### config.mk
export PLATFORM = ihp-sg13g2
export DESIGN_NAME = xadc_sample_reader_flat
export DESIGN_NICKNAME = d
export VERILOG_FILES = /design/src/rtl/xadc_pkg.sv /design/src/rtl/xadc_sample_reader_if.sv /design/src/rtl/sync_fifo.sv /design/src/rtl/xadc_sample_reader.sv /design/src/flat_wrapper.sv
export SDC_FILE = /design/constraint.sdc
export NUM_CORES = 1
export LEC_CHECK = 0
export ABC_CLOCK_PERIOD_IN_PS = 4400
export BUFFER_PORTS_ARGS = -buffer_cell sg13g2_buf_2
export CAP_MARGIN = 5
export CELL_PAD_IN_SITES_DETAIL_PLACEMENT = 0
export CELL_PAD_IN_SITES_GLOBAL_PLACEMENT = 2
export CORE_ASPECT_RATIO = 1.2
export CORE_MARGIN = 20
export CORE_UTILIZATION = 40
export DETAILED_ROUTE_END_ITERATION = 6
export PLACE_DENSITY = 0.75
export REMOVE_ABC_BUFFERS = 1
export SETUP_SLACK_MARGIN = 0.02
export SYNTH_ARGS = -nofsm -noshare
export SYNTH_HDL_FRONTEND = slang
export SYNTH_HIERARCHICAL = 1
export SYNTH_SLANG_ARGS = --single-unit
### constraint.sdc
create_clock -name hclk -period 4.4 [get_ports hclk]
set_clock_uncertainty 0.2 [all_clocks]
set_input_delay 0.44 -clock hclk [delete_from_list [all_inputs] [get_ports hclk]]
set_output_delay 0.44 -clock hclk [all_outputs]
set_load 0.05 [all_outputs]
### src/rtl/xadc_pkg.sv
// Shared definitions for the XADC sample reader.
//   XADC_CODE_W / PCM_W / XADC_WORD_W : widths of a raw code, a PCM sample and a wrapper word
//   cap_state_e                        : capture FSM states
//   code2pcm                           : 12-bit offset-binary code -> signed 16-bit PCM
package xadc_pkg;

  localparam int unsigned XADC_CODE_W = 12;
  localparam int unsigned PCM_W       = 16;
  localparam int unsigned XADC_WORD_W = 24;

  typedef enum logic [1:0] {
    StIdle = 2'd0,
    StWrA  = 2'd1,
    StWrB  = 2'd2
  } cap_state_e;

  // Flipping the MSB turns offset binary into two's complement; the shift scales to 16 bits.
  function automatic logic [PCM_W-1:0] code2pcm(input logic [XADC_CODE_W-1:0] code);
    return {~code[XADC_CODE_W-1], code[XADC_CODE_W-2:0], 4'b0000};
  endfunction

endpackage

### src/rtl/xadc_sample_reader_if.sv
// Sample stream towards the MFCC front end.
//   smp_data  : signed PCM sample (FIFO head)
//   smp_valid : smp_data is valid
//   smp_ready : consumer accepts the current sample
//   smp_first : current sample opens a frame
//   smp_last  : current sample closes a frame
// master = producer (sample reader), slave = consumer.
interface xadc_sample_reader_if;
  import xadc_pkg::*;

  logic [PCM_W-1:0] smp_data;
  logic             smp_valid;
  logic             smp_ready;
  logic             smp_first;
  logic             smp_last;

  modport master (
    output smp_data,
    output smp_valid,
    output smp_first,
    output smp_last,
    input  smp_ready
  );

  modport slave (
    input  smp_data,
    input  smp_valid,
    input  smp_first,
    input  smp_last,
    output smp_ready
  );

endinterface

### src/rtl/sync_fifo.sv
// Single-clock FIFO with registered occupancy and a combinational (show-ahead) head.
//   clk, rst_n : clock, synchronous active-low reset
//   flush      : synchronous empty, takes priority over push/pop
//   push/wdata : write request and data
//   pop        : remove the head (ignored when empty)
//   rdata      : current head entry
//   empty/full : status from pointer comparison
//   fill       : current occupancy, 0..DEPTH
module sync_fifo #(
  parameter int unsigned WIDTH = 16,
  parameter int unsigned DEPTH = 64
) (
  input  logic                     clk,
  input  logic                     rst_n,
  input  logic                     flush,
  input  logic                     push,
  input  logic [WIDTH-1:0]         wdata,
  input  logic                     pop,
  output logic [WIDTH-1:0]         rdata,
  output logic                     empty,
  output logic                     full,
  output logic [$clog2(DEPTH):0]   fill
);

  localparam int unsigned AW = $clog2(DEPTH);

  logic [WIDTH-1:0] mem [DEPTH];
  logic [AW:0]      wr_ptr_q, rd_ptr_q, fill_q;
  logic             do_push, do_pop;

  // Equal indices: the extra MSB tells a wrapped (full) writer from a caught-up (empty) one.
  assign empty = (wr_ptr_q == rd_ptr_q);
  assign full  = (wr_ptr_q[AW] != rd_ptr_q[AW]) && (wr_ptr_q[AW-1:0] == rd_ptr_q[AW-1:0]);

  assign do_pop  = pop && !empty;
  // A pop in the same cycle frees the slot the write lands in.
  assign do_push = push && (!full || do_pop);

  assign rdata = mem[rd_ptr_q[AW-1:0]];
  assign fill  = fill_q;

  always_ff @(posedge clk) begin
    if (do_push) begin
      mem[wr_ptr_q[AW-1:0]] <= wdata;
    end
  end

  always_ff @(posedge clk) begin
    if (!rst_n || flush) begin
      wr_ptr_q <= '0;
      rd_ptr_q <= '0;
      fill_q   <= '0;
    end else begin
      if (do_push) wr_ptr_q <= wr_ptr_q + 1'b1;
      if (do_pop)  rd_ptr_q <= rd_ptr_q + 1'b1;
      case ({do_push, do_pop})
        2'b10:   fill_q <= fill_q + 1'b1;
        2'b01:   fill_q <= fill_q - 1'b1;
        default: fill_q <= fill_q;
      endcase
    end
  end

endmodule

### src/rtl/xadc_sample_reader.sv
// Captures xadc_wrapper words, unpacks one or two 12-bit codes per word, converts them to
// signed PCM and streams them out of a FIFO with frame markers.
//   hclk, rst_n : clock, synchronous active-low reset
//   clear       : synchronous flush of FIFO, FSM, frame counter and overflow state
//   double      : packing mode of the incoming word, sampled on acceptance
//   din/din_vld : wrapper word and its one-cycle strobe
//   smp         : sample stream (master side)
//   overflow    : sticky, a word was dropped
//   drop_cnt    : dropped-word count, saturating
//   fill        : FIFO occupancy
module xadc_sample_reader import xadc_pkg::*; #(
  parameter int unsigned FIFO_DEPTH = 64,
  parameter int unsigned FRAME_LEN  = 256
) (
  input  logic                          hclk,
  input  logic                          rst_n,
  input  logic                          clear,
  input  logic                          double,
  input  logic [XADC_WORD_W-1:0]        din,
  input  logic                          din_vld,
  xadc_sample_reader_if.master          smp,
  output logic                          overflow,
  output logic [7:0]                    drop_cnt,
  output logic [$clog2(FIFO_DEPTH):0]   fill
);

  localparam int unsigned AW = $clog2(FIFO_DEPTH);
  localparam int unsigned FW = $clog2(FRAME_LEN);

  cap_state_e             state_q;
  logic [XADC_WORD_W-1:0] hold_word_q;
  logic                   hold_dbl_q;
  logic [FW-1:0]          frame_cnt_q;

  logic                   fifo_empty, fifo_full;
  logic [PCM_W-1:0]       fifo_head;
  logic                   push, pop;
  logic [XADC_CODE_W-1:0] push_code;
  logic [AW+1:0]          free_cnt, need_cnt;
  logic                   space_ok, accept, drop;

  assign pop  = smp.smp_valid && smp.smp_ready;
  assign push = (state_q == StWrA) || (state_q == StWrB);

  // Sample A is the upper code of a double word; otherwise the lower code is used.
  assign push_code = ((state_q == StWrA) && hold_dbl_q) ? hold_word_q[23:12] : hold_word_q[11:0];

  // Free space counts a pop in this cycle; no push can be pending since acceptance needs StIdle.
  always_comb begin
    need_cnt = double ? (AW+2)'(2) : (AW+2)'(1);
    free_cnt = (AW+2)'(FIFO_DEPTH) - (AW+2)'(fill) + (AW+2)'(pop);
    if (fifo_full) space_ok = pop && !double;
    else           space_ok = (free_cnt >= need_cnt);
    accept = (state_q == StIdle) && din_vld && space_ok;
    drop   = din_vld && !accept;
  end

  always_ff @(posedge hclk) begin
    if (!rst_n || clear) begin
      state_q     <= StIdle;
      hold_word_q <= '0;
      hold_dbl_q  <= 1'b0;
      overflow    <= 1'b0;
      drop_cnt    <= '0;
    end else begin
      unique case (state_q)
        StIdle: begin
          if (accept) begin
            hold_word_q <= din;
            hold_dbl_q  <= double;
            state_q     <= StWrA;
          end
        end
        StWrA:   state_q <= hold_dbl_q ? StWrB : StIdle;
        StWrB:   state_q <= StIdle;
        default: state_q <= StIdle;
      endcase
      if (drop) begin
        overflow <= 1'b1;
        if (drop_cnt != 8'hFF) drop_cnt <= drop_cnt + 8'd1;
      end
    end
  end

  always_ff @(posedge hclk) begin
    if (!rst_n || clear) begin
      frame_cnt_q <= '0;
    end else if (pop) begin
      frame_cnt_q <= frame_cnt_q + 1'b1;
    end
  end

  sync_fifo #(
    .WIDTH (PCM_W),
    .DEPTH (FIFO_DEPTH)
  ) u_fifo (
    .clk   (hclk),
    .rst_n (rst_n),
    .flush (clear),
    .push  (push),
    .wdata (code2pcm(push_code)),
    .pop   (pop),
    .rdata (fifo_head),
    .empty (fifo_empty),
    .full  (fifo_full),
    .fill  (fill)
  );

  // Data is forced to zero while empty so the stream shows no stale memory contents.
  assign smp.smp_valid = !fifo_empty;
  assign smp.smp_data  = fifo_empty ? '0 : fifo_head;
  assign smp.smp_first = !fifo_empty && (frame_cnt_q == '0);
  assign smp.smp_last  = !fifo_empty && (frame_cnt_q == FW'(FRAME_LEN - 1));

endmodule

### src/flat_wrapper.sv
// flat-port wrapper written by rule: the top's interface ports become plain ports
module xadc_sample_reader_flat import xadc_pkg::*;
#(
  parameter int unsigned FIFO_DEPTH = 64,
  parameter int unsigned FRAME_LEN  = 256
)
  (hclk, rst_n, clear, double, din, din_vld, overflow, drop_cnt, fill, smp_smp_data, smp_smp_valid, smp_smp_first, smp_smp_last, smp_smp_ready);
  xadc_sample_reader_if smp_i ();
  input  logic hclk;
  input  logic rst_n;
  input  logic clear;
  input  logic double;
  input  logic [XADC_WORD_W-1:0] din;
  input  logic din_vld;
  output logic overflow;
  output logic [7:0] drop_cnt;
  output logic [$clog2(FIFO_DEPTH):0] fill;
  output wire logic [$bits(smp_i.smp_data)-1:0] smp_smp_data;
  output wire logic [$bits(smp_i.smp_valid)-1:0] smp_smp_valid;
  output wire logic [$bits(smp_i.smp_first)-1:0] smp_smp_first;
  output wire logic [$bits(smp_i.smp_last)-1:0] smp_smp_last;
  input wire logic [$bits(smp_i.smp_ready)-1:0] smp_smp_ready;
  assign smp_smp_data = smp_i.smp_data;
  assign smp_smp_valid = smp_i.smp_valid;
  assign smp_smp_first = smp_i.smp_first;
  assign smp_smp_last = smp_i.smp_last;
  assign smp_i.smp_ready = smp_smp_ready;
  xadc_sample_reader #(.FIFO_DEPTH(FIFO_DEPTH), .FRAME_LEN(FRAME_LEN)) u_core (.hclk(hclk), .rst_n(rst_n), .clear(clear), .double(double), .din(din), .din_vld(din_vld), .smp(smp_i), .overflow(overflow), .drop_cnt(drop_cnt), .fill(fill));
endmodule
==> results of run 1 <==
[layout make-up]
type | count | area [µm²]
antenna | 1 | 5.44
clock buffer | 195 | 8850
clock inverter | 1 | 5.44
fill | 12800 | 125000
inverter | 48 | 269
multi-input combinational | 1983 | 35400
sequential | 1095 | 53600
tie | 1099 | 7980
timing repair buffer | 553 | 4530
[state kept, by name, indices dropped and copies added, names as in the netlist, named ones only]
signal                  cells
u_core/drop_cnt             8
u_core/u_fifo/mem        1024
u_core/u_fifo/fill          7
u_core/overflow             1
u_core/hold_word_q         24
u_core/state_q              2
u_core/hold_dbl_q           1
u_core/frame_cnt_q          8
u_core/u_fifo/rd_ptr_q      7
u_core/u_fifo/wr_ptr_q      7
[worst max-delay path, cell delays in order, from the launching register on]
cell and delay [ps]:
dfrbpq_1 320, buf_4 210, buf_2 140, buf_1 360, mux4_1 340, a22oi_1 160, nand2_1 280, a221oi_1 320
nand2b_1 240, nor2b_1 120, buf_2 150
[per-stage QoR]
step	utilization	hold slack (ps)	power, mW	cells
after floorplan	-	98.7	13.9	4225
after global placement	0.430	82.0	14.0	4750
after detailed placement	0.430	100	14.0	4750
after CTS	0.470	58.3	23.6	4974
after global routing	0.470	75.7	24.1	4974
final	0.470	104	23.6	4975
[timing repair]
item / 4_1_cts / 5_1_grt
hold buffers: 28 / 0
endpoints found under the hold margin: 25 / 0
setup buffers: 0 / 0
endpoints found under the setup margin: 0 / 0
[kinds of logic after synthesis]
group                  share of synthesized area
AO/OA/AOI/OAI                             0.0261
XOR/XNOR                                 0.00442
buffers and inverters                     0.0656
flip-flops                                 0.563
multiplexers                               0.302
other                                   0.000228
AND/OR/NAND/NOR                           0.0391
[cell usage in the layout, fill, tap and decap left out, types with 5 or more instances in the layout]
cell type      instances
a21o_1                33
a21oi_1               46
a21oi_2                5
a221oi_1              11
a22oi_1               74
and2_1                21
and3_1                 5
buf_1                421
buf_16               195
buf_2                 95
buf_4                  6
dfrbpq_1            1095
dlygate4sd3_1         28
inv_1                 47
mux2_1              1040
mux4_1               260
nand2_1               72
nand2b_1              39
nand3_1               86
nand4_1               25
nor2_1                55
nor2b_1               30
nor3_1                35
nor4_1                15
o21ai_1               68
or2_1                 14
tiehi               1095
xnor2_1               17
xor2_1                12
[Yosys cell counts, drive strengths merged, types with 41 or more instances]
library cell	number	area share
nor2	55	0.0042
mux2	1040	0.20
mux4	260	0.10
nand2	74	0.0057
nand3	86	0.0082
a22oi	74	0.0084
buf	416	0.063
o21ai	68	0.0065
inv	48	0.0028
a21oi	51	0.0051
nand2b	41	0.0040
dfrbpq	1095	0.56
[power groups by stage]
stage / clock network [mW] / logic, mW / registers [mW]
final: 9.64 / 0.388 / 13.5
after global routing: 10.1 / 0.440 / 13.5
after CTS: 9.72 / 0.360 / 13.5
after detailed placement: 0 / 0.344 / 13.7
after global placement: 0 / 0.344 / 13.7
after floorplan: 0 / 0.223 / 13.7
[layer usage]
layer | vias to the layer above | share of wire | track usage | wire (µm)
Metal2 | 14200 | 0.53 | 0.220 | 107000
Metal3 | 294 | 0.45 | 0.151 | 90100
Metal1 | 15800 | - | - | -
Metal5 | - | 0.0021 | 0.000712 | 416
Metal4 | 6 | 0.012 | 0.000832 | 2390
[path summary, 6_finish.rpt]
check | startpoint | end | slack (ps) | cells past startpoint
max reg2reg | u_core/u_fifo/wr_ptr_q[4] | u_core/u_fifo/mem[25][8] | 870 | 13
min | u_core/overflow | u_core/overflow | 100 | 2
min reg2reg | u_core/overflow | u_core/overflow | 100 | 2
max | register | smp_smp_data[4] | 690 | 10
==> impl_metrics.py, run 1 <==
metrics = {
    "worst_setup_path": {
        "critPathLaunchType": "register",
        "arrival_ps": 3070,
        "critPathCaptureType": "output pin",
        "required_ps": 3760,
        "critPathKind": "register to output pin",
        "crit_path_max_fanout": 8,
    },
    "power": {
        "powerDensity_nw_per_um2": 213,
        "p_comb_frac": 0.016,
        "p_leak_nw": 8550,
        "power.switching_mw": 3.48,
        "p_int_mw": 20.1,
        "seq_power_share": 0.575,
        "switching_share": 0.148,
        "power.share.clock": 0.409,
        "ir_drop_mv": 2.85,
    },
    "clocking": {
        "cts-buffers-inserted": 186,
        "clock-sinks": 1095,
        "ctsResizeCount": 0,
        "insertion_delay_ps": 440,
        "cts_tree": "built",
        "cts_max_level": 5,
        "cts_root_buffer": "buf_16",
        "path_clk_slew_ps": 20,
        "cts_buffer_depth": 4,
    },
    "global_route": {
        "antenna_found_initial": 3,
        "first_global_vias": 33500,
        "grt_usage": 0.0917,
        "grt_max_degree": 65,
        "grt_pass1_wl_mm": 285,
        "overflow": 0,
    },
    "drt": {
        "first_iter_violations": 1390,
        "wl_mm": 200,
        "wl_per_cell_um": 40.2,
        "drc_errors": 0,
        "vias_per_cell": 6.10,
        "drtAntennaViolNets": 0,
        "num_vias": 30400,
        "dr.pass1.iters": 4,
    },
    "timing": {
        "finalSetupViolCount": 0,
        "setup_ws_ps": 693,
        "hold_violations": 0,
        "fin_crit_ps": 3710,
        "finalCritPeriodShare": 0.843,
        "slew_violations": 0,
        "tightest_slew_ps": 1290,
        "setup-tns-final_ps": 0,
        "max_slew_margin": 0.487,
        "drv_fanout": 2,
        "max_freq_ghz": 0.270,
        "rsz0062_at_grt": "false",
    },
    "placement": {
        "dp_worst_setup_slack_ps": 863,
        "dp_hpwl_mm": 149,
        "globalplace.congestion": 0.488,
        "port_buffers": 64,
        "dpl_cell_area_um2": 101000,
    },
    "final_layout": {
        "drive_above_1_share": 0.0625,
        "syn_to_final_growth_pct": 16.1,
        "fin_nets": 4996,
        "finish.instance_area_um2": 111000,
    },
    "synthesis": {
        "yosysSeqAreaShare": 0.563,
        "netlist_instances": 3545,
        "yosys_warnings": 5,
        "synthDistinctLibCells": 39,
        "netlist_area_um2": 95300,
        "synth_area_per_cell_um2": 26.9,
        "synthFlopType": "dfrbpq_1",
        "ys_seq_elements": 1095,
    },
    "floorplanning": {
        "die_h_um": 575,
        "dieArea_um2": 279000,
        "core_area_um2": 236000,
        "num_rows": 140,
        "taps": 0,
        "die_w_um": 486,
        "io_pins": 65,
        "start_util": 0.404,
    },
    "run_status": {
        "status": "complete, but fails checks",
        "violations": "fanout limit",
    },
    "min_path": {
        "hold_class": "register to register",
    },
    "job": {
        "cap_violations": 0,
    },
}
Power figures use the tool's default switching activity.
==> inputs of run 2 (changes only) <==
--- a/config.mk
+++ b/config.mk
@@ -5,7 +5,7 @@
 export SDC_FILE = /design/constraint.sdc
 export NUM_CORES = 1
 export LEC_CHECK = 0
-export ABC_CLOCK_PERIOD_IN_PS = 4400
+export ABC_CLOCK_PERIOD_IN_PS = 3800
 export BUFFER_PORTS_ARGS = -buffer_cell sg13g2_buf_2
 export CAP_MARGIN = 5
 export CELL_PAD_IN_SITES_DETAIL_PLACEMENT = 0
==> constraint.sdc (replaced) <==
create_clock -name hclk -period 3.8 [get_ports hclk]
set_clock_uncertainty 0.2 [all_clocks]
set_input_delay 0.38 -clock hclk [delete_from_list [all_inputs] [get_ports hclk]]
set_output_delay 0.38 -clock hclk [all_outputs]
set_load 0.05 [all_outputs]
==> run 2 against run 1 <==
Critical endpoint is now smp_smp_data[14]; register-to-register slack got worse by 210 ps; setup slack worse by 330 ps; via count about the same; the run still ends with fanout limit unresolved; combinational power is 17% higher; sequential cell count unchanged; sequential power grew 16%; non-clock buffer count grew 31.
==> impl_metrics.py, run 2 (synthesis gave the netlist of run 1 again) <==
metrics = {
    "global_route": {
        "grt_usage": 0.0910,
        "use_metal2": 0.215,
        "grt_use_metal3": 0.154,
        "grt_max_degree": 65,
        "groute.layer.metal4.usage": 0.000817,
        "grt_busiest_layer": "Metal2",
        "grt_pass1_wl_mm": 284,
        "antenna_found_initial": 1,
        "overflow": 0,
        "first_global_vias": 33500,
    },
    "drt": {
        "vias_per_cell": 6.07,
        "dr_wl_metal3_mm": 91.7,
        "drc_errors": 0,
        "first_iter_violations": 1172,
        "drtAntennaViolNets": 0,
        "dr_wl_metal4_mm": 2.31,
        "dr.pass1.iters": 5,
        "wl_mm": 198,
        "wl_per_cell_um": 39.5,
        "wl_metal2_mm": 104,
        "num_vias": 30400,
    },
    "power": {
        "ir_drop_mv": 6.97,
        "powerDensity_nw_per_um2": 246,
        "p_leak_nw": 8550,
        "total_power_mw": 27.3,
    },
    "worst_setup_path": {
        "critPathLaunchType": "register",
        "crit_path_max_fanout": 8,
        "critPathKind": "register to output pin",
        "required_ps": 3220,
        "critPathCaptureType": "output pin",
        "r2r_slack_ps": 660,
        "arrival_ps": 2860,
    },
    "clocking": {
        "cts_tree": "built",
        "cts-buffers-inserted": 186,
        "path_clk_slew_ps": 20,
        "cts_buffer_depth": 4,
        "cts_max_level": 5,
        "clock-sinks": 1095,
        "cts_setup_buffers": 0,
        "insertion_delay_ps": 420,
        "cts_root_buffer": "buf_16",
    },
    "final_layout": {
        "seq_area_um2": 53600,
        "layoutNonFillerInstCount": 5006,
        "drive_above_1_share": 0.0713,
        "multi_input_area_um2": 35400,
        "largest_register_ffs": 1024,
        "fill_cells": 12800,
        "syn_to_final_growth_pct": 16.6,
        "post-route-util": 0.471,
        "final_common_cell": "tiehi",
        "final_cell_mix": "1095 x tiehi, 1094 x dfrbpq_1, 1040 x mux2_1, 408 x buf_1, 260 x mux4_1",
        "fin_nets": 5027,
    },
    "job": {
        "cap_violations": 0,
    },
    "run_status": {
        "status": "complete, but fails checks",
        "violations": "fanout limit",
    },
    "floorplanning": {
        "dieArea_um2": 279000,
        "num_rows": 140,
        "io_pins": 65,
        "die_h_um": 575,
        "start_util": 0.404,
        "die_w_um": 486,
        "taps": 0,
        "core_area_um2": 236000,
    },
    "timing": {
        "rsz0062_at_grt": "false",
        "tightest_slew_ps": 1010,
        "max_slew_margin": 0.597,
        "finalSetupViolCount": 0,
        "finalCritPeriodShare": 0.904,
        "fin_crit_ps": 3440,
        "max_freq_ghz": 0.291,
        "slew_violations": 0,
        "drv_fanout": 1,
        "whs_ps": 78.5,
        "hold_violations": 0,
    },
    "placement": {
        "port_buffers": 64,
        "dpl.cell_count": 4780,
        "globalplace.congestion": 0.486,
        "dp_hpwl_mm": 148,
    },
    "min_path": {
        "hold_class": "primary input to register",
    },
}
## run 2: metrics by stage
stage | area, µm² | setup TNS [ps] | setup WS, ps
2_1_floorplan | 97300 | -88090 | -5580
3_3_place_gp | 102000 | 0 | 518
3_5_place_dp | 102000 | 0 | 510
4_1_cts | 111000 | 0 | 123
5_1_grt | 111000 | 0 | 23.1
6_report | 111000 | 0 | 363
## run 2: per-layer routing
metal | vias to the layer above | part of all wire
Metal1 | 15900 | -
Metal2 | 14200 | 0.53
Metal3 | 273 | 0.46
Metal4 | 4 | 0.012
Metal5 | - | 0.00010
## run 2: cell type report
cell class / count / share of cell area
flip-flops and latches: 1095 / 0.483
repair buffers: 584 / 0.0445
inverters: 48 / 0.00242
clock buffers: 195 / 0.0796
clock inverters: 1 / 0.0000490
tie cells: 1099 / 0.0718
diodes: 1 / 0.0000490
multi-input cells: 1983 / 0.319
## run 2: final timing paths
kind                                                 from                        to  depth (start not counted)
worst min-delay path                                clear         u_core/state_q[1]                          3
worst max-delay path                             register          smp_smp_data[14]                         10
worst max register to register  u_core/u_fifo/wr_ptr_q[3]  u_core/u_fifo/mem[49][4]                         13
worst min register to register            u_core/overflow           u_core/overflow                          2
## run 2: worst max-delay path, cell delays in order (launching register included)
cell	delay, ps
dfrbpq_1	270
buf_4	210
buf_8	120
buf_1	300
mux4_1	330
a22oi_1	140
nand2_1	180
a221oi_1	450
o21ai_1	110
nor2b_1	130
buf_2	190
## run 2: repair_timing
item	4_1_cts	5_1_grt
setup endpoints to repair	1	3
hold endpoints to repair	28	0
hold buffers	29	0
pin swaps	1	0
resized for setup	1	2
## run 2: power by group
group	switching (mW)	total (mW)	internal, mW
Clock	3.70	11.2	7.47
Combinational	0.336	0.455	0.118
Sequential	0.0135	15.7	15.7
